Note: the PDK is modified. The flow below ran on IHP SG13G2 with a modified .lib file, in which the cells' delays, pin capacitances and power were randomly rescaled. The results are therefore not those of the original IHP SG13G2. The other PDK files (.lef, .gds, wire RC) are unchanged.

File: src/rtl/alu_pkg.sv
// rtl/alu_pkg.sv - Shared ALU opcode type and pipeline constants
package alu_pkg;

  typedef enum logic [2:0] {
    AND = 3'd0,
    OR  = 3'd1,
    NOT = 3'd2,
    ADD = 3'd3,
    SUB = 3'd4,
    SHL = 3'd5,
    SHR = 3'd6
  } alu_op_t;

  localparam int ALU_LAT        = 2;
  localparam int ALU_RESP_DEPTH = 8;

endpackage

File: src/rtl/alu_resp_buffer_if.sv
// rtl/alu_resp_buffer_if.sv - Issue credit, ALU result and consumer handshake bundle
interface alu_resp_buffer_if
  import alu_pkg::*;
#(
  parameter int WIDTH = 32,
  parameter int DEPTH = ALU_RESP_DEPTH
) ();

  logic                       alu_issue_i;
  logic                       issue_ok_o;
  logic                       res_valid_i;
  logic [WIDTH-1:0]           res_i;
  logic                       out_valid_o;
  logic [WIDTH-1:0]           out_data_o;
  logic                       out_ready_i;
  logic [$clog2(DEPTH+1)-1:0] count_o;
  logic                       overflow_o;

  // Issuer / ALU / consumer side
  modport master (
    output alu_issue_i, res_valid_i, res_i, out_ready_i,
    input  issue_ok_o, out_valid_o, out_data_o, count_o, overflow_o
  );

  // Response buffer side
  modport slave (
    input  alu_issue_i, res_valid_i, res_i, out_ready_i,
    output issue_ok_o, out_valid_o, out_data_o, count_o, overflow_o
  );

endinterface

File: src/rtl/alu_resp_buffer.sv
// rtl/alu_resp_buffer.sv - Result FIFO with issue credit behind the ALU; optional same-cycle bypass via ALU_RESP_BYPASS_EN
module alu_resp_buffer
  import alu_pkg::*;
#(
  parameter int DEPTH = ALU_RESP_DEPTH,
  parameter int WIDTH = 32,
  parameter int LAT   = ALU_LAT
) (
  input logic              clk,
  input logic              rst,
  alu_resp_buffer_if.slave bus
);

  localparam int CW = $clog2(DEPTH + 1);
  localparam int PW = $clog2(DEPTH);
  // The ALU pipeline can never hold more than LAT ops, so inflight stays small.
  localparam int IW = $clog2(LAT + 2);
  localparam int SW = ((CW > IW) ? CW : IW) + 1;

  logic [WIDTH-1:0] mem [DEPTH];
  logic [PW-1:0]    wr_ptr;
  logic [PW-1:0]    rd_ptr;
  logic [CW-1:0]    count;
  logic [IW-1:0]    inflight;
  logic             overflow;

  logic             empty;
  logic             full;
  logic             bypass;
  logic             pop_mem;
  logic             push_mem;
  logic             wr_en;
  logic [SW-1:0]    load;

  assign empty = (count == '0);
  assign full  = (count == CW'(DEPTH));

`ifdef ALU_RESP_BYPASS_EN
  assign bypass          = empty & bus.res_valid_i;
  assign bus.out_data_o  = empty ? bus.res_i : mem[rd_ptr];
`else
  assign bypass          = 1'b0;
  assign bus.out_data_o  = mem[rd_ptr];
`endif

  assign bus.out_valid_o = !empty | bypass;

  // A bypassed result taken by the consumer never touches storage.
  assign pop_mem  = !empty & bus.out_ready_i;
  assign push_mem = bus.res_valid_i & !(bypass & bus.out_ready_i);
  // When full, a push only lands if a pop frees the head slot in the same cycle.
  assign wr_en    = push_mem & (!full | pop_mem);

  // Credit covers both stored results and results still inside the ALU.
  assign load           = SW'(count) + SW'(inflight);
  assign bus.issue_ok_o = load < SW'(DEPTH);
  assign bus.count_o    = count;
  assign bus.overflow_o = overflow;

  // Result storage write; contents need no reset since out_valid_o gates them.
  always_ff @(posedge clk) begin
    if (!rst && wr_en) begin
      mem[wr_ptr] <= bus.res_i;
    end
  end

  // Pointer, occupancy and sticky overflow bookkeeping.
  always_ff @(posedge clk) begin
    if (rst) begin
      wr_ptr   <= '0;
      rd_ptr   <= '0;
      count    <= '0;
      overflow <= 1'b0;
    end else begin
      if (wr_en) begin
        wr_ptr <= wr_ptr + PW'(1);
      end
      if (pop_mem) begin
        rd_ptr <= rd_ptr + PW'(1);
      end
      if (wr_en && !pop_mem) begin
        count <= count + CW'(1);
      end else if (pop_mem && !wr_en) begin
        count <= count - CW'(1);
      end
      if (push_mem && !wr_en) begin
        overflow <= 1'b1;
      end
    end
  end

  // Ops launched into the ALU whose result has not yet come back.
  always_ff @(posedge clk) begin
    if (rst) begin
      inflight <= '0;
    end else begin
      case ({bus.alu_issue_i, bus.res_valid_i})
        2'b10:   inflight <= inflight + IW'(1);
        2'b01:   if (inflight != '0) inflight <= inflight - IW'(1);
        default: inflight <= inflight;
      endcase
    end
  end

  // A result with nothing outstanding means the ALU and this block disagree.
  assert property (@(posedge clk) disable iff (rst)
    !(bus.res_valid_i && !bus.alu_issue_i && inflight == '0));

endmodule

File: src/flat_wrapper.sv
// flat-port wrapper written by rule: the top's interface ports become plain ports
module alu_resp_buffer_flat import alu_pkg::*;
#(
  parameter int DEPTH = ALU_RESP_DEPTH,
  parameter int WIDTH = 32,
  parameter int LAT   = ALU_LAT
)
  (clk, rst, bus_alu_issue_i, bus_res_valid_i, bus_res_i, bus_out_ready_i, bus_issue_ok_o, bus_out_valid_o, bus_out_data_o, bus_count_o, bus_overflow_o);
  alu_resp_buffer_if #(.WIDTH(WIDTH), .DEPTH(DEPTH)) bus_i ();
  input logic clk;
  input logic rst;
  input wire logic [$bits(bus_i.alu_issue_i)-1:0] bus_alu_issue_i;
  input wire logic [$bits(bus_i.res_valid_i)-1:0] bus_res_valid_i;
  input wire logic [$bits(bus_i.res_i)-1:0] bus_res_i;
  input wire logic [$bits(bus_i.out_ready_i)-1:0] bus_out_ready_i;
  output wire logic [$bits(bus_i.issue_ok_o)-1:0] bus_issue_ok_o;
  output wire logic [$bits(bus_i.out_valid_o)-1:0] bus_out_valid_o;
  output wire logic [$bits(bus_i.out_data_o)-1:0] bus_out_data_o;
  output wire logic [$bits(bus_i.count_o)-1:0] bus_count_o;
  output wire logic [$bits(bus_i.overflow_o)-1:0] bus_overflow_o;
  assign bus_i.alu_issue_i = bus_alu_issue_i;
  assign bus_i.res_valid_i = bus_res_valid_i;
  assign bus_i.res_i = bus_res_i;
  assign bus_i.out_ready_i = bus_out_ready_i;
  assign bus_issue_ok_o = bus_i.issue_ok_o;
  assign bus_out_valid_o = bus_i.out_valid_o;
  assign bus_out_data_o = bus_i.out_data_o;
  assign bus_count_o = bus_i.count_o;
  assign bus_overflow_o = bus_i.overflow_o;
  alu_resp_buffer #(.DEPTH(DEPTH), .WIDTH(WIDTH), .LAT(LAT)) u_core (.clk(clk), .rst(rst), .bus(bus_i));
endmodule
File: config.mk
export PLATFORM = ihp-sg13g2
export DESIGN_NAME = alu_resp_buffer_flat
export DESIGN_NICKNAME = d
export VERILOG_FILES = /design/src/rtl/alu_pkg.sv /design/src/rtl/alu_resp_buffer_if.sv /design/src/rtl/alu_resp_buffer.sv /design/src/flat_wrapper.sv
export SDC_FILE = /design/constraint.sdc
export NUM_CORES = 1
export LEC_CHECK = 0
export BUFFER_PORTS_ARGS = -buffer_cell sg13g2_buf_2
export CAP_MARGIN = 25
export CORE_MARGIN = 20
export CORE_UTILIZATION = 55
export CTS_CLUSTER_SIZE = 5
export DETAILED_ROUTE_END_ITERATION = 6
export LIB_FILES = /design/modified/sg13g2_stdcell_typ_1p20V_25C.lib
export PLACE_DENSITY = 0.87
export SYNTH_ARGS = -nofsm -noshare
export SYNTH_HDL_FRONTEND = slang
export SYNTH_SLANG_ARGS = --single-unit
File: constraint.sdc
create_clock -name clk -period 2.2 [get_ports clk]
set_input_delay 0.44 -clock clk [delete_from_list [all_inputs] [get_ports clk]]
set_output_delay 0.44 -clock clk [all_outputs]
set_load 0.005 [all_outputs]
File: ihp-sg13g2_excerpts/config.mk
# From ihp-sg13g2/config.mk (excerpt)
# A value set with ?= is a default, which the design's own settings replace.
export DONT_USE_CELLS += \
sg13g2_lgcp_1 \
sg13g2_sighold \
sg13g2_slgcp_1 \
sg13g2_dfrbp_2
export CORE_MARGIN ?= 17.5
export PLACE_DENSITY ?= 0.65
export MIN_ROUTING_LAYER    ?= Metal2
export MAX_ROUTING_LAYER    ?= Metal5
File: ihp-sg13g2_excerpts/tech.lef
# From ihp-sg13g2/lef/sg13g2_tech.lef (excerpt)
LAYER Metal1
  TYPE ROUTING ;
  DIRECTION HORIZONTAL ;
  PITCH 0.42 ;
  WIDTH 0.16 ;
END Metal1
LAYER Metal2
  TYPE ROUTING ;
  DIRECTION VERTICAL ;
  PITCH 0.48 ;
  WIDTH 0.20 ;
END Metal2
LAYER Metal3
  TYPE ROUTING ;
  DIRECTION HORIZONTAL ;
  PITCH 0.42 ;
  WIDTH 0.20 ;
END Metal3
LAYER Metal4
  TYPE ROUTING ;
  DIRECTION VERTICAL ;
  PITCH 0.48 ;
  WIDTH 0.20 ;
END Metal4
LAYER Metal5
  TYPE ROUTING ;
  DIRECTION HORIZONTAL ;
  PITCH 0.42 ;
  WIDTH 0.20 ;
END Metal5
# From ihp-sg13g2/lef/sg13g2_stdcell.lef (excerpt)
SITE CoreSite
  CLASS CORE ;
  SIZE 0.48 BY 3.78 ;
END CoreSite
File: ihp-sg13g2_excerpts/setRC.tcl
# From ihp-sg13g2/setRC.tcl (excerpt)
# Resistance in kohm and capacitance in pF, per um of wire. Final timing uses extracted values instead.
set_layer_rc -layer Metal2 -resistance 2.53519E-03 -capacitance 1.69121E-04
set_layer_rc -layer Metal3 -resistance 1.54329E-03 -capacitance 1.82832E-04
set_layer_rc -layer Metal4 -resistance 6.31424E-04 -capacitance 1.66454E-04
set_layer_rc -layer Metal5 -resistance 6.84051E-04 -capacitance 8.57431E-05
set_wire_rc -signal -resistance 2.07259E-03 -capacitance 1.73072E-04
set_wire_rc -clock -resistance 2.48603E-03 -capacitance 1.44812E-04
File: ihp-sg13g2_excerpts/modified/cells.lib
/* modified .lib: these are not the original PDK's values */
/* Excerpt of the modified library that the flow read. It holds, for a selection of cell families,
   the type with the most instances after synthesis of run 1. It also covers part of the worst setup
   path after synthesis of run 1. Delay tables are given for some arcs of that path, cut to the rows
   and columns near its slews and loads. Of an arc's conditions, only those that set its delay on
   the path are kept. Further tables are examples, with their first few index points only.
   Everything else is left out. */
/* /design/modified/sg13g2_stdcell_typ_1p20V_25C.lib (modified) */
library (sg13g2_stdcell_typ_1p20V_25C) {
  delay_model : table_lookup;
  capacitive_load_unit (1,pf);
  leakage_power_unit : "1pW";
  time_unit : "1ns";
  voltage_unit : "1V";
  input_threshold_pct_fall : 50;
  input_threshold_pct_rise : 50;
  nom_voltage : 1.2;
  output_threshold_pct_fall : 50;
  output_threshold_pct_rise : 50;
  slew_lower_threshold_pct_fall : 20;
  slew_lower_threshold_pct_rise : 20;
  slew_upper_threshold_pct_fall : 80;
  slew_upper_threshold_pct_rise : 80;
  power_lut_template (POWER_7x7ds1) {
    variable_1 : input_transition_time;
    variable_2 : total_output_net_capacitance;
  }
  lu_table_template (TIMING_DELAY_7x7ds1) {
    variable_1 : input_net_transition;
    variable_2 : total_output_net_capacitance;
  }
  power_lut_template (passive_POWER_7x1ds1) {
    variable_1 : input_transition_time;
  }
  cell (sg13g2_a21o_2) {
    area : 14.5152;
    pin (X) {
      direction : "output";
      function : "((A1*A2)+B1)";
      max_capacitance : 0.6;
      timing () {
        related_pin : "A2";
        timing_sense : positive_unate;
        timing_type : combinational;
        when : "!B1";
        cell_fall (TIMING_DELAY_7x7ds1) {
          index_1 ("0.0186, 0.0966, 0.174");
          index_2 ("0.001, 0.0468, 0.078");
          values ( \
            "0.159621, 0.257924, 0.305399", \
            "0.200336, 0.298714, 0.346511", \
            "0.231042, 0.331066, 0.379" \
          );
        }
      }
    }
    pin (A1) {
      direction : "input";
      capacitance : 0.00286974;
      rise_capacitance : 0.00283599;
      fall_capacitance : 0.0029035;
    }
    pin (A2) {
      direction : "input";
      capacitance : 0.00286346;
      rise_capacitance : 0.00289026;
      fall_capacitance : 0.00283666;
    }
    pin (B1) {
      direction : "input";
      capacitance : 0.00272104;
      rise_capacitance : 0.00276732;
      fall_capacitance : 0.00267477;
    }
  }
  cell (sg13g2_a21oi_1) {
    area : 9.072;
    cell_leakage_power : 58.3833;
    pin (Y) {
      direction : "output";
      function : "!((A1*A2)+B1)";
      max_capacitance : 0.3;
    }
    pin (A1) {
      direction : "input";
      capacitance : 0.00298378;
      rise_capacitance : 0.00295606;
      fall_capacitance : 0.0030115;
    }
    pin (A2) {
      direction : "input";
      capacitance : 0.003019;
      rise_capacitance : 0.00306486;
      fall_capacitance : 0.00297313;
    }
    pin (B1) {
      direction : "input";
      capacitance : 0.00284951;
      rise_capacitance : 0.00291931;
      fall_capacitance : 0.00277971;
    }
  }
  cell (sg13g2_buf_16) {
    area : 45.36;
    pin (X) {
      direction : "output";
      function : "A";
      max_capacitance : 4.8;
      timing () {
        related_pin : "A";
        timing_sense : positive_unate;
        timing_type : combinational;
        cell_rise (TIMING_DELAY_7x7ds1) {
          index_1 ("0.0186, 0.0966");
          index_2 ("0.001, 0.3744");
          values ( \
            "0.069962, 0.162428", \
            "0.117012, 0.21097" \
          );
        }
      }
    }
    pin (A) {
      direction : "input";
      capacitance : 0.0143219;
      rise_capacitance : 0.0145621;
      fall_capacitance : 0.0140818;
    }
  }
  cell (sg13g2_buf_4) {
    area : 14.5152;
    cell_leakage_power : 138.315;
    pin (X) {
      direction : "output";
      function : "A";
      max_capacitance : 1.2;
      internal_power () {
        related_pin : "A";
        rise_power (POWER_7x7ds1) {
          index_1 ("0.0186, 0.0966, 0.174");
          index_2 ("0.001, 0.0936");
          values ( \
            "0.0181179, 0.0199066", \
            "0.0178525, 0.0190999", \
            "0.0181312, 0.0188448" \
          );
        }
      }
    }
    pin (A) {
      direction : "input";
      capacitance : 0.00310981;
      rise_capacitance : 0.00324173;
      fall_capacitance : 0.00297789;
    }
  }
  cell (sg13g2_buf_8) {
    area : 23.5872;
    pin (X) {
      direction : "output";
      function : "A";
      max_capacitance : 2.4;
      timing () {
        related_pin : "A";
        timing_sense : positive_unate;
        timing_type : combinational;
        cell_fall (TIMING_DELAY_7x7ds1) {
          index_1 ("0.0186, 0.0966, 0.174");
          index_2 ("0.001, 0.1872");
          values ( \
            "0.078801, 0.16073", \
            "0.125247, 0.208689", \
            "0.156171, 0.242317" \
          );
        }
      }
    }
    pin (A) {
      direction : "input";
      capacitance : 0.00719526;
      rise_capacitance : 0.00731543;
      fall_capacitance : 0.00707508;
    }
  }
  cell (sg13g2_dfrbpq_1) {
    area : 48.9888;
    cell_leakage_power : 224.627;
    pin (Q) {
      direction : "output";
      function : "IQ";
      max_capacitance : 0.3;
      timing () {
        related_pin : "CLK";
        timing_sense : non_unate;
        timing_type : rising_edge;
        cell_rise (TIMING_DELAY_7x7ds1) {
          index_1 ("0.0186, 0.0966, 0.174");
          index_2 ("0.001, 0.0234");
          values ( \
            "0.167254, 0.237065", \
            "0.207455, 0.277881", \
            "0.234921, 0.305218" \
          );
        }
      }
    }
    pin (CLK) {
      direction : "input";
      capacitance : 0.00216035;
      rise_capacitance : 0.00231609;
      fall_capacitance : 0.00197865;
      internal_power () {
        rise_power (passive_POWER_7x1ds1) {
          index_1 ("0.0186, 0.0966");
          values ( \
            "0.0128143, 0.0123662" \
          );
        }
      }
    }
    pin (D) {
      direction : "input";
      capacitance : 0.0011073;
      rise_capacitance : 0.00109943;
      fall_capacitance : 0.00111518;
    }
    pin (RESET_B) {
      direction : "input";
      capacitance : 0.00396759;
      rise_capacitance : 0.00397534;
      fall_capacitance : 0.00396114;
    }
    ff (IQ,IQN) {
      clear : "RESET_B'";
      clocked_on : "CLK";
      next_state : "D";
    }
  }
  cell (sg13g2_inv_1) {
    area : 5.4432;
    cell_leakage_power : 45.3623;
    pin (Y) {
      direction : "output";
      function : "!(A)";
      max_capacitance : 0.3;
      timing () {
        related_pin : "A";
        timing_sense : negative_unate;
        timing_type : combinational;
        cell_rise (TIMING_DELAY_7x7ds1) {
          index_1 ("0.0186, 0.0966");
          index_2 ("0.001, 0.0234");
          values ( \
            "0.0255002, 0.105272", \
            "0.0493934, 0.15795" \
          );
        }
      }
    }
    pin (A) {
      direction : "input";
      capacitance : 0.00255203;
      rise_capacitance : 0.00259809;
      fall_capacitance : 0.00250598;
    }
  }
  cell (sg13g2_mux2_1) {
    area : 18.144;
    cell_leakage_power : 187.218;
    pin (X) {
      direction : "output";
      function : "(!S*A0)+(S*A1)";
      max_capacitance : 0.3;
      internal_power () {
        related_pin : "S";
        rise_power (POWER_7x7ds1) {
          index_1 ("0.0186, 0.0966");
          index_2 ("0.001, 0.0234");
          values ( \
            "0.00943984, 0.00983566", \
            "0.00934485, 0.0097206" \
          );
        }
      }
    }
    pin (A0) {
      direction : "input";
      capacitance : 0.00197419;
      rise_capacitance : 0.00200434;
      fall_capacitance : 0.00194404;
    }
    pin (A1) {
      direction : "input";
      capacitance : 0.00204807;
      rise_capacitance : 0.0020781;
      fall_capacitance : 0.00201805;
    }
    pin (S) {
      direction : "input";
      capacitance : 0.00358572;
      rise_capacitance : 0.00361858;
      fall_capacitance : 0.00355286;
    }
  }
  cell (sg13g2_mux2_2) {
    area : 19.9584;
    pin (X) {
      direction : "output";
      function : "(!S*A0)+(S*A1)";
      max_capacitance : 0.6;
      timing () {
        related_pin : "S";
        timing_sense : negative_unate;
        timing_type : combinational;
        when : "(A0 * !A1)";
        cell_fall (TIMING_DELAY_7x7ds1) {
          index_1 ("0.0186, 0.0966");
          index_2 ("0.001, 0.0468");
          values ( \
            "0.23834, 0.355445", \
            "0.288042, 0.405523" \
          );
        }
      }
    }
    pin (A0) {
      direction : "input";
      capacitance : 0.00196818;
      rise_capacitance : 0.0019962;
      fall_capacitance : 0.00194015;
    }
    pin (A1) {
      direction : "input";
      capacitance : 0.00204144;
      rise_capacitance : 0.00206956;
      fall_capacitance : 0.00201332;
    }
    pin (S) {
      direction : "input";
      capacitance : 0.00357995;
      rise_capacitance : 0.00361291;
      fall_capacitance : 0.00354698;
    }
  }
  cell (sg13g2_nand2b_1) {
    area : 9.072;
    cell_leakage_power : 54.0196;
    pin (Y) {
      direction : "output";
      function : "!(!A_N*B)";
      max_capacitance : 0.3;
      timing () {
        related_pin : "A_N";
        timing_sense : positive_unate;
        timing_type : combinational;
        cell_rise (TIMING_DELAY_7x7ds1) {
          index_1 ("0.0186, 0.0966, 0.174");
          index_2 ("0.001, 0.0234");
          values ( \
            "0.0682378, 0.154008", \
            "0.111928, 0.198445", \
            "0.139482, 0.226791" \
          );
        }
      }
    }
    pin (A_N) {
      direction : "input";
      capacitance : 0.00165921;
      rise_capacitance : 0.00168135;
      fall_capacitance : 0.00163707;
    }
    pin (B) {
      direction : "input";
      capacitance : 0.00223877;
      rise_capacitance : 0.00232635;
      fall_capacitance : 0.00215121;
    }
  }
  cell (sg13g2_nor2_1) {
    area : 7.2576;
    cell_leakage_power : 56.388;
    pin (Y) {
      direction : "output";
      function : "!(A+B)";
      max_capacitance : 0.3;
    }
    pin (A) {
      direction : "input";
      capacitance : 0.00228051;
      rise_capacitance : 0.00225914;
      fall_capacitance : 0.00230189;
    }
    pin (B) {
      direction : "input";
      capacitance : 0.00218929;
      rise_capacitance : 0.00224458;
      fall_capacitance : 0.00213401;
    }
  }
  cell (sg13g2_nor4_2) {
    area : 21.7728;
    pin (Y) {
      direction : "output";
      function : "!(A+B+C+D)";
      max_capacitance : 0.6;
      timing () {
        related_pin : "C";
        timing_sense : negative_unate;
        timing_type : combinational;
        cell_rise (TIMING_DELAY_7x7ds1) {
          index_1 ("0.0186, 0.0966");
          index_2 ("0.001, 0.0468");
          values ( \
            "0.121681, 0.487453", \
            "0.153169, 0.522197" \
          );
        }
      }
    }
    pin (A) {
      direction : "input";
      capacitance : 0.00431916;
      rise_capacitance : 0.00426926;
      fall_capacitance : 0.00436905;
    }
    pin (B) {
      direction : "input";
      capacitance : 0.00428787;
      rise_capacitance : 0.00427486;
      fall_capacitance : 0.00430088;
    }
    pin (C) {
      direction : "input";
      capacitance : 0.00425404;
      rise_capacitance : 0.00427511;
      fall_capacitance : 0.00423298;
    }
    pin (D) {
      direction : "input";
      capacitance : 0.00415048;
      rise_capacitance : 0.00428901;
      fall_capacitance : 0.00401194;
    }
  }
  cell (sg13g2_o21ai_1) {
    area : 9.072;
    cell_leakage_power : 58.2544;
    pin (Y) {
      direction : "output";
      function : "!((A1+A2)*B1)";
      max_capacitance : 0.3;
      timing () {
        related_pin : "A1";
        timing_sense : negative_unate;
        timing_type : combinational;
        cell_rise (TIMING_DELAY_7x7ds1) {
          index_1 ("0.0186, 0.0966");
          index_2 ("0.001, 0.0234, 0.039");
          values ( \
            "0.0935781, 0.313078, 0.463378", \
            "0.133488, 0.358445, 0.509141" \
          );
        }
      }
    }
    pin (A1) {
      direction : "input";
      capacitance : 0.00256238;
      rise_capacitance : 0.00263278;
      fall_capacitance : 0.00249198;
    }
    pin (A2) {
      direction : "input";
      capacitance : 0.00253886;
      rise_capacitance : 0.00268093;
      fall_capacitance : 0.00239678;
    }
    pin (B1) {
      direction : "input";
      capacitance : 0.00243932;
      rise_capacitance : 0.00250771;
      fall_capacitance : 0.00237093;
    }
  }
  cell (sg13g2_or2_1) {
    area : 9.072;
    cell_leakage_power : 86.1713;
    pin (X) {
      direction : "output";
      function : "(A+B)";
      max_capacitance : 0.3;
      timing () {
        related_pin : "A";
        timing_sense : positive_unate;
        timing_type : combinational;
        cell_rise (TIMING_DELAY_7x7ds1) {
          index_1 ("0.0186, 0.0966");
          index_2 ("0.001, 0.0234");
          values ( \
            "0.0901867, 0.195746", \
            "0.149649, 0.256045" \
          );
        }
      }
    }
    pin (A) {
      direction : "input";
      capacitance : 0.00167875;
      rise_capacitance : 0.00167232;
      fall_capacitance : 0.00168517;
    }
    pin (B) {
      direction : "input";
      capacitance : 0.00156204;
      rise_capacitance : 0.00159729;
      fall_capacitance : 0.00152678;
    }
  }
  cell (sg13g2_tiehi) {
    area : 7.2576;
    cell_leakage_power : 29.033;
    pin (L_HI) {
      direction : "output";
      function : "1";
    }
  }
  cell (sg13g2_xor2_1) {
    area : 14.5152;
    cell_leakage_power : 99.8012;
    pin (X) {
      direction : "output";
      function : "(A^B)";
      max_capacitance : 0.3;
      timing () {
        related_pin : "A";
        timing_sense : non_unate;
        timing_type : combinational;
        cell_rise (TIMING_DELAY_7x7ds1) {
          index_1 ("0.0186, 0.0966");
          index_2 ("0.001, 0.0234");
          values ( \
            "0.0927874, 0.301254", \
            "0.137997, 0.353552" \
          );
        }
      }
    }
    pin (A) {
      direction : "input";
      capacitance : 0.00586018;
      rise_capacitance : 0.00592992;
      fall_capacitance : 0.00579042;
    }
    pin (B) {
      direction : "input";
      capacitance : 0.00523832;
      rise_capacitance : 0.00532111;
      fall_capacitance : 0.00515554;
    }
  }
}
Results with the modified .lib:
; Word level (Yosys, flattened, before mapping)
; Memories as Yosys holds them, arrays and structs flattened. A register that Yosys moved wholly into a read port is not among the register bits.
; Index checks and enable logic that the tools add are counted.
[op_classes]
bitwise = 3
muxes = 8
n_reduce_logical = 14
n_lt_le_gt_ge = 1
n_addsub = 7
n_eq_ne = 4
[op_table]
columns = op, count
row1 = $mux 4, 2
row2 = $add 3x1->3 const B, 2
row3 = $mux 3, 2
row4 = $reduce_bool 2->1, 3
row5 = $add 4x2->5, 1
row6 = $logic_not 1->1, 5
row7 = $lt 5x4->1 const B, 1
row8 = $add 4x1->4 const B, 1
row9 = $eq 4x4->1 const B, 1
row10 = $logic_and 1x1->1, 4
row11 = $logic_not 4->1, 1
row12 = $pmux 2 s2, 1
row13 = $sub 4x1->4 const B, 1
row14 = $add 2x1->2 const B, 1
row15 = $and 1x1->1, 2
row16 = $eq 2x1->1 const B, 1
row17 = $eq 2x2->1 const B, 1
row18 = $mux 1, 2
row19 = $mux 2, 1
row20 = $ne 2x1->1 const B, 1
row21 = $reduce_and 2->1, 1
row22 = $sub 2x1->2 const B, 1
row23 = $or 1x1->1, 1
[word_totals]
ram_bits = 256
out_inout_bits = 39
word_cells = 43
ff_bits = 13
n_memories = 1
[mem_list]
columns = name, words, width, read_ports, rd_clocked_by_memory_dff, wr, line
row1 = u_core.mem, 8, 32, 1, 1, 1, alu_resp_buffer.sv:20  ; logic [WIDTH-1:0] mem [DEPTH];

; Longest topological paths before layout
; Gate-level depths: netlist of run 1.
[logic_depth]
ltp_word = 9
ltp_mapped = 8
ltp_nobuf = 4

; Worst setup path before layout of run 1
; No wires, ideal clock.
[synth_path]
path_type = input port to flip-flop
startpoint = input port bus_out_ready_i
endpoint = memory u_core.mem[2][10]
required_time_ns = 2.062
slack_ns = 0.508
setup_time_ns = 0.138
arrival_time_ns = 1.554
n_path_buf = 4
cell_stages = 8
cell_sequence = buf_8 nor2b_1 a21o_2 buf_8 nor4_2 buf_8 buf_16 mux2_2
[synth_between]
elab_chain_len = 6
[synth_rtl]
columns = element, line
row1 = start: declaration, flat_wrapper.sv:15  ; input wire logic [$bits(bus_i.out_ready_i)-1:0] bus_out_ready_i;
row2 = $and 1x1->1, alu_resp_buffer.sv:49  ; assign pop_mem = !empty & bus.out_ready_i;
row3 = $or 1x1->1, alu_resp_buffer.sv:52  ; assign wr_en = push_mem & (!full | pop_mem);
row4 = $and 1x1->1, alu_resp_buffer.sv:52
row5 = $logic_and 1x1->1, alu_resp_buffer.sv:62  ; if (!rst && wr_en) begin
row6 = $mux 1, alu_resp_buffer.sv:62
row7 = $mux 1 (not written as such), alu_resp_buffer.sv:63  ; mem[wr_ptr] <= bus.res_i;
row8 = end: declaration, alu_resp_buffer.sv:20
; Every way passes these cells.

; Use of the excerpt's cells after synthesis of run 1
[synth_cells_by_type]
columns = cell_type, count, area_um2
row1 = dfrbpq_1, 272, 13325.0
row2 = mux2_1, 257, 4663.0
row3 = buf_4, 33, 479.0
row4 = mux2_2, 32, 638.7
row5 = buf_8, 25, 589.7
row6 = o21ai_1, 10, 90.7
row7 = buf_16, 9, 408.2
row8 = nor2_1, 9, 65.3
row9 = a21oi_1, 8, 72.6
row10 = nand2b_1, 8, 72.6
row11 = inv_1, 4, 21.8
row12 = xor2_1, 3, 43.5
row13 = or2_1, 3, 27.2
row14 = nor4_2, 2, 43.5
row15 = a21o_2, 1, 14.5
row16 = tiehi, 1, 7.3
row17 = types not in the excerpt (19), 131, 3102.6
row18 = all cells, 808, 23665.2

; Cell delays on the worst setup path before layout of run 1
; No wires, ideal clock.
[synth_path_start]
path_type = input port to flip-flop
port_arrival_ns = 0.4400
[synth_path_arcs]
columns = cell_type, arc, edge_in_out, input_slew_ns, fanout, load_cap_pF, cell_delay_ns
row1 = buf_8, A -> X, rise -> rise, 0.0000, 10, 0.0244, 0.0700
row2 = nor2b_1, A -> Y, rise -> fall, 0.0310, 1, 0.0028, 0.0396
row3 = a21o_2, A2 -> X, fall -> fall, 0.0315, 3, 0.0115, 0.1889
row4 = buf_8, A -> X, fall -> fall, 0.0550, 10, 0.0348, 0.1155
row5 = nor4_2, C -> Y, fall -> rise, 0.0371, 1, 0.0073, 0.1797
row6 = buf_8, A -> X, rise -> rise, 0.1716, 5, 0.0509, 0.1724
row7 = buf_16, A -> X, rise -> rise, 0.0559, 10, 0.0361, 0.1012
row8 = mux2_2, S -> X, rise -> fall, 0.0308, 1, 0.0011, 0.2464
[synth_path_end]
arrival_time_ns = 1.5537
required_time_ns = 2.0622
slack_ns = 0.5085

Results with the modified .lib:
==> results.yml, run 1 <==
timing:
  slew_violations: 0
  drv_fanout: 0
  worst_clock_skew_ns: 0.01138
  rsz0062_at_grt: "true"
  period_share_pct: 97.87
  worst_hold_slack_ns: 0.2729
  fmax_ghz: 0.4644
  worst-slew-pin-transition_ns: 0.3851
  relSlewSlack_pct: 84.64
  finalCriticalPeriod_ns: 2.153
  finalSetupViolations: 0
  setup_slack_ns: 0.04682
  setup_tns_ns: 0
  hold_viol_final: 0
cts:
  path_clk_slew_ns: 0.03
  clock-sinks: 272
  cts-root-buf: "buf_8"
  cts_tree: "built"
  numCtsBuffers: 64
  htreeDepth: 3
  cts_buffer_depth: 3
  clk-insertion-delay-late_ns: 0.41
global_routing:
  antenna_found_initial: 0
  grt_pass1_wl_mm: 59.60
  grt_max_degree: 9
  grt_use_total_pct: 8.334
  overflow: 0
  first_global_vias: 8149
critical_path:
  crit_buf_inv: 3
  critical_path.top_delay_family: "multiplexers"
  crit_path_end_kind: "output pin"
  critPathSlowestCell: "mux4_1"
  crit_path_start_kind: "flop"
  cp.arrival_ns: 1.71
  path_cells: "buf_8 > buf_4 > mux4_1 > mux2_1 > buf_2"
  crit_fanout: 8
  cp_slowest_stage_delay_ns: 0.37
  required_ns: 1.76
  worstSetupPathType: "flop to output pin"
floorplanning:
  pin_count: 76
  nWellTaps: 0
  coreArea_mm2: 0.04223
  die_h_um: 247.4
  rows: 54
  die_area_mm2: 0.06122
  start_util_pct: 56.04
  die-width_um: 247.4
pwr:
  power_w: 0.01653
  power_leakage_nw: 569.4
  ir_drop_mv: 8.279
  power_density_mw_per_mm2: 585.9
detailed_routing:
  drc: 0
  routedWlPerCell_um: 31.64
  num_vias: 7192
  dr.pass1.iters: 5
  drt_iter0_markers: 304
  vias_per_cell: 5.934
  drt-total-wl_mm: 38.35
  detail-route-antenna-nets: 0
finish:
  n_antenna_cell: 0
  area_growth_pct: 19.19
  multiInputGateArea_mm2: 0.008622
  finalNetCount: 1249
  final_cell_mix: "tiehi (272), dfrbpq_1 (269), mux2_1 (257), buf_2 (99), mux4_1 (64)"
  fin_cells: 1212
  fillers: 1700
  layout.area.seq_mm2: 0.01333
  mostFrequentLayoutCell: "tiehi"
  drive_gt1_share_pct: 18.40
logic_synthesis:
  synthCells: 808
  yosysSeqAreaShare_pct: 56.31
  avgSynthCellArea_um2: 29.29
  synth_cell_types: 35
  yosysWarnings: 1
  synth_area_mm2: 0.02367
  synth-seq-cells: 272
outcome:
  outcome: "finished clean"
placed_design:
  portBuffers: 75
  gp_congestion: 0.5044
  dp_cells: 1143
  place_worst_setup_slack_ns: -0.04237
  dp_hpwl_mm: 26.93
worst_hold_path:
  min_path_type: "input port to flop"
job:
  drv_cap: 0
-- report_power, final --
group | switching (W) | internal, W
sequential | 0.000265 | 0.00900
combinational | 0.000588 | 0.00118
clock | 0.00146 | 0.00402
total | 0.00232 | 0.0142
-- cell usage after synthesis (all sizes together) --
| cell type | number | share of area [%] |
|---|---|---|
| a21o | 4 | 0.22 |
| a21oi | 8 | 0.31 |
| a221oi | 2 | 0.12 |
| buf | 94 | 7.1 |
| dfrbpq | 272 | 56 |
| inv | 4 | 0.092 |
| mux2 | 289 | 22 |
| mux4 | 64 | 10 |
| nand2 | 6 | 0.18 |
| nand2b | 9 | 0.37 |
| nand3 | 5 | 0.19 |
| nand4 | 2 | 0.092 |
| nor2 | 9 | 0.28 |
| nor2b | 7 | 0.28 |
| nor3 | 5 | 0.31 |
| nor4 | 5 | 0.32 |
| o21ai | 10 | 0.38 |
| or2 | 4 | 0.16 |
| or3 | 1 | 0.061 |
| or4 | 2 | 0.13 |
| tiehi | 1 | 0.031 |
| xnor2 | 2 | 0.12 |
| xor2 | 3 | 0.18 |
-- worst reg2reg max path, stage delays in order (launching register included) --
cell	delay, ns
dfrbpq_1	0.20
nor2b_1	0.11
a21o_2	0.25
nor4_1	0.37
buf_2	0.30
buf_1	0.31
mux2_1	0.35
-- layout make-up --
type / instances / area share, %
clock buffer: 66 / 9.842
inverter: 4 / 0.07719
multi-input combinational: 437 / 30.57
sequential: 272 / 47.26
tie: 272 / 6.999
timing repair buffer: 161 / 5.255
-- routing by layer --
metal   GRT usage [%]  routed length (um)
Metal5              0                   0
Metal3          13.23               16650
Metal2          20.93               21460
Metal4              0                 247
-- worst paths after layout --
check                                     startpoint                            endpoint  slack (ns)  depth (start not counted)
setup reg to reg  u_core.bus.count_o[3]$_SDFFE_PP0P_         u_core.mem[4][24]$_DFFE_PP_        0.18                          6
hold reg to reg   u_core.bus.overflow_o$_SDFFE_PP0P_  u_core.bus.overflow_o$_SDFFE_PP0P_        0.34                          2
hold / removal                                   rst       u_core.wr_ptr[1]$_SDFFE_PP0P_        0.27                          2
setup / recovery                                flop                  bus_out_data_o[10]        0.05                          5
-- per-stage QoR --
step	cell area (um2)	utilization [%]
after floorplan	25630	-
after global placement	25270	59.85
after detailed placement	25270	59.85
after CTS	28150	66.67
after global routing	28210	66.80
final	28210	66.80
-- cell families after synthesis --
family / Yosys count / synth area share [%]
AOI/OAI and AO/OA: 24 / 1.035
xor gates and xnor gates: 5 / 0.3067
buffers and inverters: 98 / 7.230
DFF: 272 / 56.31
muxes: 353 / 32.71
other: 1 / 0.03067
and+or+nand+nor: 55 / 2.384
-- repair_timing --
item / in CTS / in global routing
endpoints found under the hold margin: 0 / 0
gates cloned: 0 / 0
resized for setup: 22 / 6
hold buffers: 0 / 0
endpoints found under the setup margin: 31 / 26
setup buffers: 0 / 4
-- state kept, by name, summed over array words and instances (netlist names), named ones only --
| register | count |
|---|---|
| u_core.bus.overflow_o | 1 |
| u_core.inflight | 2 |
| u_core.wr_ptr | 3 |
| u_core.bus.count_o | 4 |
| u_core.rd_ptr | 3 |
| u_core.mem | 256 |
Power figures use the tool's default switching activity.
==> run 2: changes to the inputs <==
--- a/config.mk
+++ b/config.mk
@@ -7,12 +7,13 @@
 export LEC_CHECK = 0
 export BUFFER_PORTS_ARGS = -buffer_cell sg13g2_buf_2
 export CAP_MARGIN = 25
+export CORE_ASPECT_RATIO = 1.5
 export CORE_MARGIN = 20
 export CORE_UTILIZATION = 55
 export CTS_CLUSTER_SIZE = 5
 export DETAILED_ROUTE_END_ITERATION = 6
 export LIB_FILES = /design/modified/sg13g2_stdcell_typ_1p20V_25C.lib
-export PLACE_DENSITY = 0.87
+export PLACE_DENSITY_LB_ADDON = 0.2
 export SYNTH_ARGS = -nofsm -noshare
 export SYNTH_HDL_FRONTEND = slang
 export SYNTH_SLANG_ARGS = --single-unit
Results with the modified .lib:
==> results.yml, run 2 (same netlist as run 1, synthesis figures left out) <==
outcome:
  outcome: "finished clean"
detailed_routing:
  drt-total-wl_mm: 36.80
  num_vias: 7017
  detail-route-antenna-nets: 0
  wl_metal3_mm: 15.71
  vias_per_cell: 5.785
  wl_metal2_mm: 20.82
  drt_iter0_markers: 270
  dr.pass1.iters: 4
  drc: 0
  wl_metal4_um: 275
  routedWlPerCell_um: 30.34
critical_path:
  required_ns: 1.76
  worstSetupPathType: "flop to output pin"
  reg2reg_to: "u_core.mem[0][14]$_DFFE_PP_"
  reg2reg_depth: 6
  rr_startpoint: "u_core.bus.count_o[0]$_SDFFE_PP0P_"
  cp.depth: 5
  critical_path.top_delay_family: "multiplexers"
  cp.arrival_ns: 1.73
  cp_slowest_stage_delay_ns: 0.36
  path_cells: "buf_8 > buf_4 > mux4_1 > mux2_1 > buf_2"
  crit_fanout: 8
  crit_path_end_kind: "output pin"
  critPathSlowestCell: "mux4_1"
  crit_buf_inv: 3
  crit_path_start_kind: "flop"
  regToRegSetupSlack_ns: 0.29
  endpoint: "bus_out_data_o[25]"
finish:
  largest_register_ffs: 256
  final_cell_mix: "tiehi (272), dfrbpq_1 (269), mux2_1 (257), buf_2 (101), mux4_1 (64)"
  design_area_mm2: 0.02823
  area_growth_pct: 19.29
  finalNetCount: 1250
  fillers: 1789
  mostFrequentLayoutCell: "tiehi"
  top_register: "u_core.mem"
  fin_cells: 1213
  drive_gt1_share_pct: 18.80
  n_antenna_cell: 0
  utilization_pct: 66.97
global_routing:
  overflow: 0
  grt_max_degree: 9
  grt_pass1_wl_mm: 56.70
  first_global_vias: 7856
  grt_use_total_pct: 8.009
  antenna_found_initial: 0
floorplanning:
  die-width_um: 209.4
  nWellTaps: 0
  start_util_pct: 56.14
  die_h_um: 294.1
  pin_count: 76
  die_area_mm2: 0.06156
  rows: 66
  coreArea_mm2: 0.04215
placed_design:
  portBuffers: 75
  dpl_cell_area_mm2: 0.02532
  dp_cells: 1147
  gp_congestion: 0.5020
  dp_hpwl_mm: 26.65
timing:
  finalCriticalPeriod_ns: 2.166
  worst-slew-pin-transition_ns: 0.3714
  hold_viol_final: 0
  worst_hold_slack_ns: 0.3312
  relSlewSlack_pct: 85.19
  finalSetupViolations: 0
  fmax_ghz: 0.4616
  worst_clock_skew_ns: 0.01434
  slew_violations: 0
  period_share_pct: 98.47
  drv_fanout: 0
  rsz0062_at_grt: "true"
cts:
  htreeDepth: 3
  cts-root-buf: "buf_8"
  numCtsBuffers: 64
  clock-sinks: 272
  clk-insertion-delay-late_ns: 0.40
  path_clk_slew_ns: 0.03
  cts_tree: "built"
  cts_buffer_depth: 3
worst_hold_path:
  min_path_type: "flop to flop"
pwr:
  ir_drop_mv: 7.626
  power_density_mw_per_mm2: 583.4
  power_leakage_nw: 556.9
job:
  drv_cap: 0
run 2: cell count changes in the layout (fill, tap and decap cells not counted):
cell	previous run	this run
buf_1	51	47
buf_4	5	9
buf_2	99	101
buf_8	16	15
run 2: how the worst min path moves through the flow:
stage | start | to | slack (ns) | depth (start not counted)
final | u_core.bus.overflow_o$_SDFFE_PP0P_ | u_core.bus.overflow_o$_SDFFE_PP0P_ | 0.33 | 2
after global routing | bus_res_i[8] | u_core.mem[7][8]$_DFFE_PP_ | 0.33 | 2
after CTS | bus_res_i[5] | u_core.mem[6][5]$_DFFE_PP_ | 0.33 | 2
after detailed placement | u_core.bus.overflow_o$_SDFFE_PP0P_ | u_core.bus.overflow_o$_SDFFE_PP0P_ | 0.32 | 2
after global placement | u_core.bus.overflow_o$_SDFFE_PP0P_ | u_core.bus.overflow_o$_SDFFE_PP0P_ | 0.32 | 2
after floorplan | u_core.bus.overflow_o$_SDFFE_PP0P_ | u_core.bus.overflow_o$_SDFFE_PP0P_ | 0.31 | 2
run 2: routing by layer:
metal,global-route usage [%],share of wire [%],vias up
Metal1,-,-,3785
Metal2,20.50,57,3198
Metal3,12.50,43,34
Metal4,0,0.75,0
Metal5,0,0,-
run 2: where the power goes:
group,internal (W),switching [W],total (W)
clock network,0.00402,0.00145,0.00547
logic,0.00119,0.000560,0.00175
registers,0.00900,0.000251,0.00925
total,0.0142,0.00226,0.0165
run 2: repair_timing:
action,in CTS,in global routing
resized for setup,20,8
hold buffers,0,0
setup endpoints to repair,32,31
setup buffers,0,0
run 2: area by class of cell:
| class | count | area, um2 | area share, % |
|---|---|---|---|
| multi-input combinational | 437 | 8622 | 30.54 |
| sequential | 272 | 13330 | 47.22 |
| timing repair buffer | 162 | 1506 | 5.335 |
| inverter | 4 | 21.77 | 0.07713 |
| clock buffer | 66 | 2776 | 9.834 |
| tie | 272 | 1974 | 6.993 |
run 2: tightest hold or removal path: stages, from the launching register on:
cell and delay (ns):
dfrbpq_1 0.19, inv_1 0.04, a21oi_1 0.06
run 2: metrics by stage:
step                setup WS (ns)  power [W]  setup TNS, ns
floorplan                  0.5085    0.01055              0
global placement           0.1493    0.01105              0
detailed placement         0.1383    0.01108              0
CTS                     -0.009826    0.01655       -0.01374
global route             -0.07525    0.01692        -0.6742
finish                    0.03376    0.01647              0
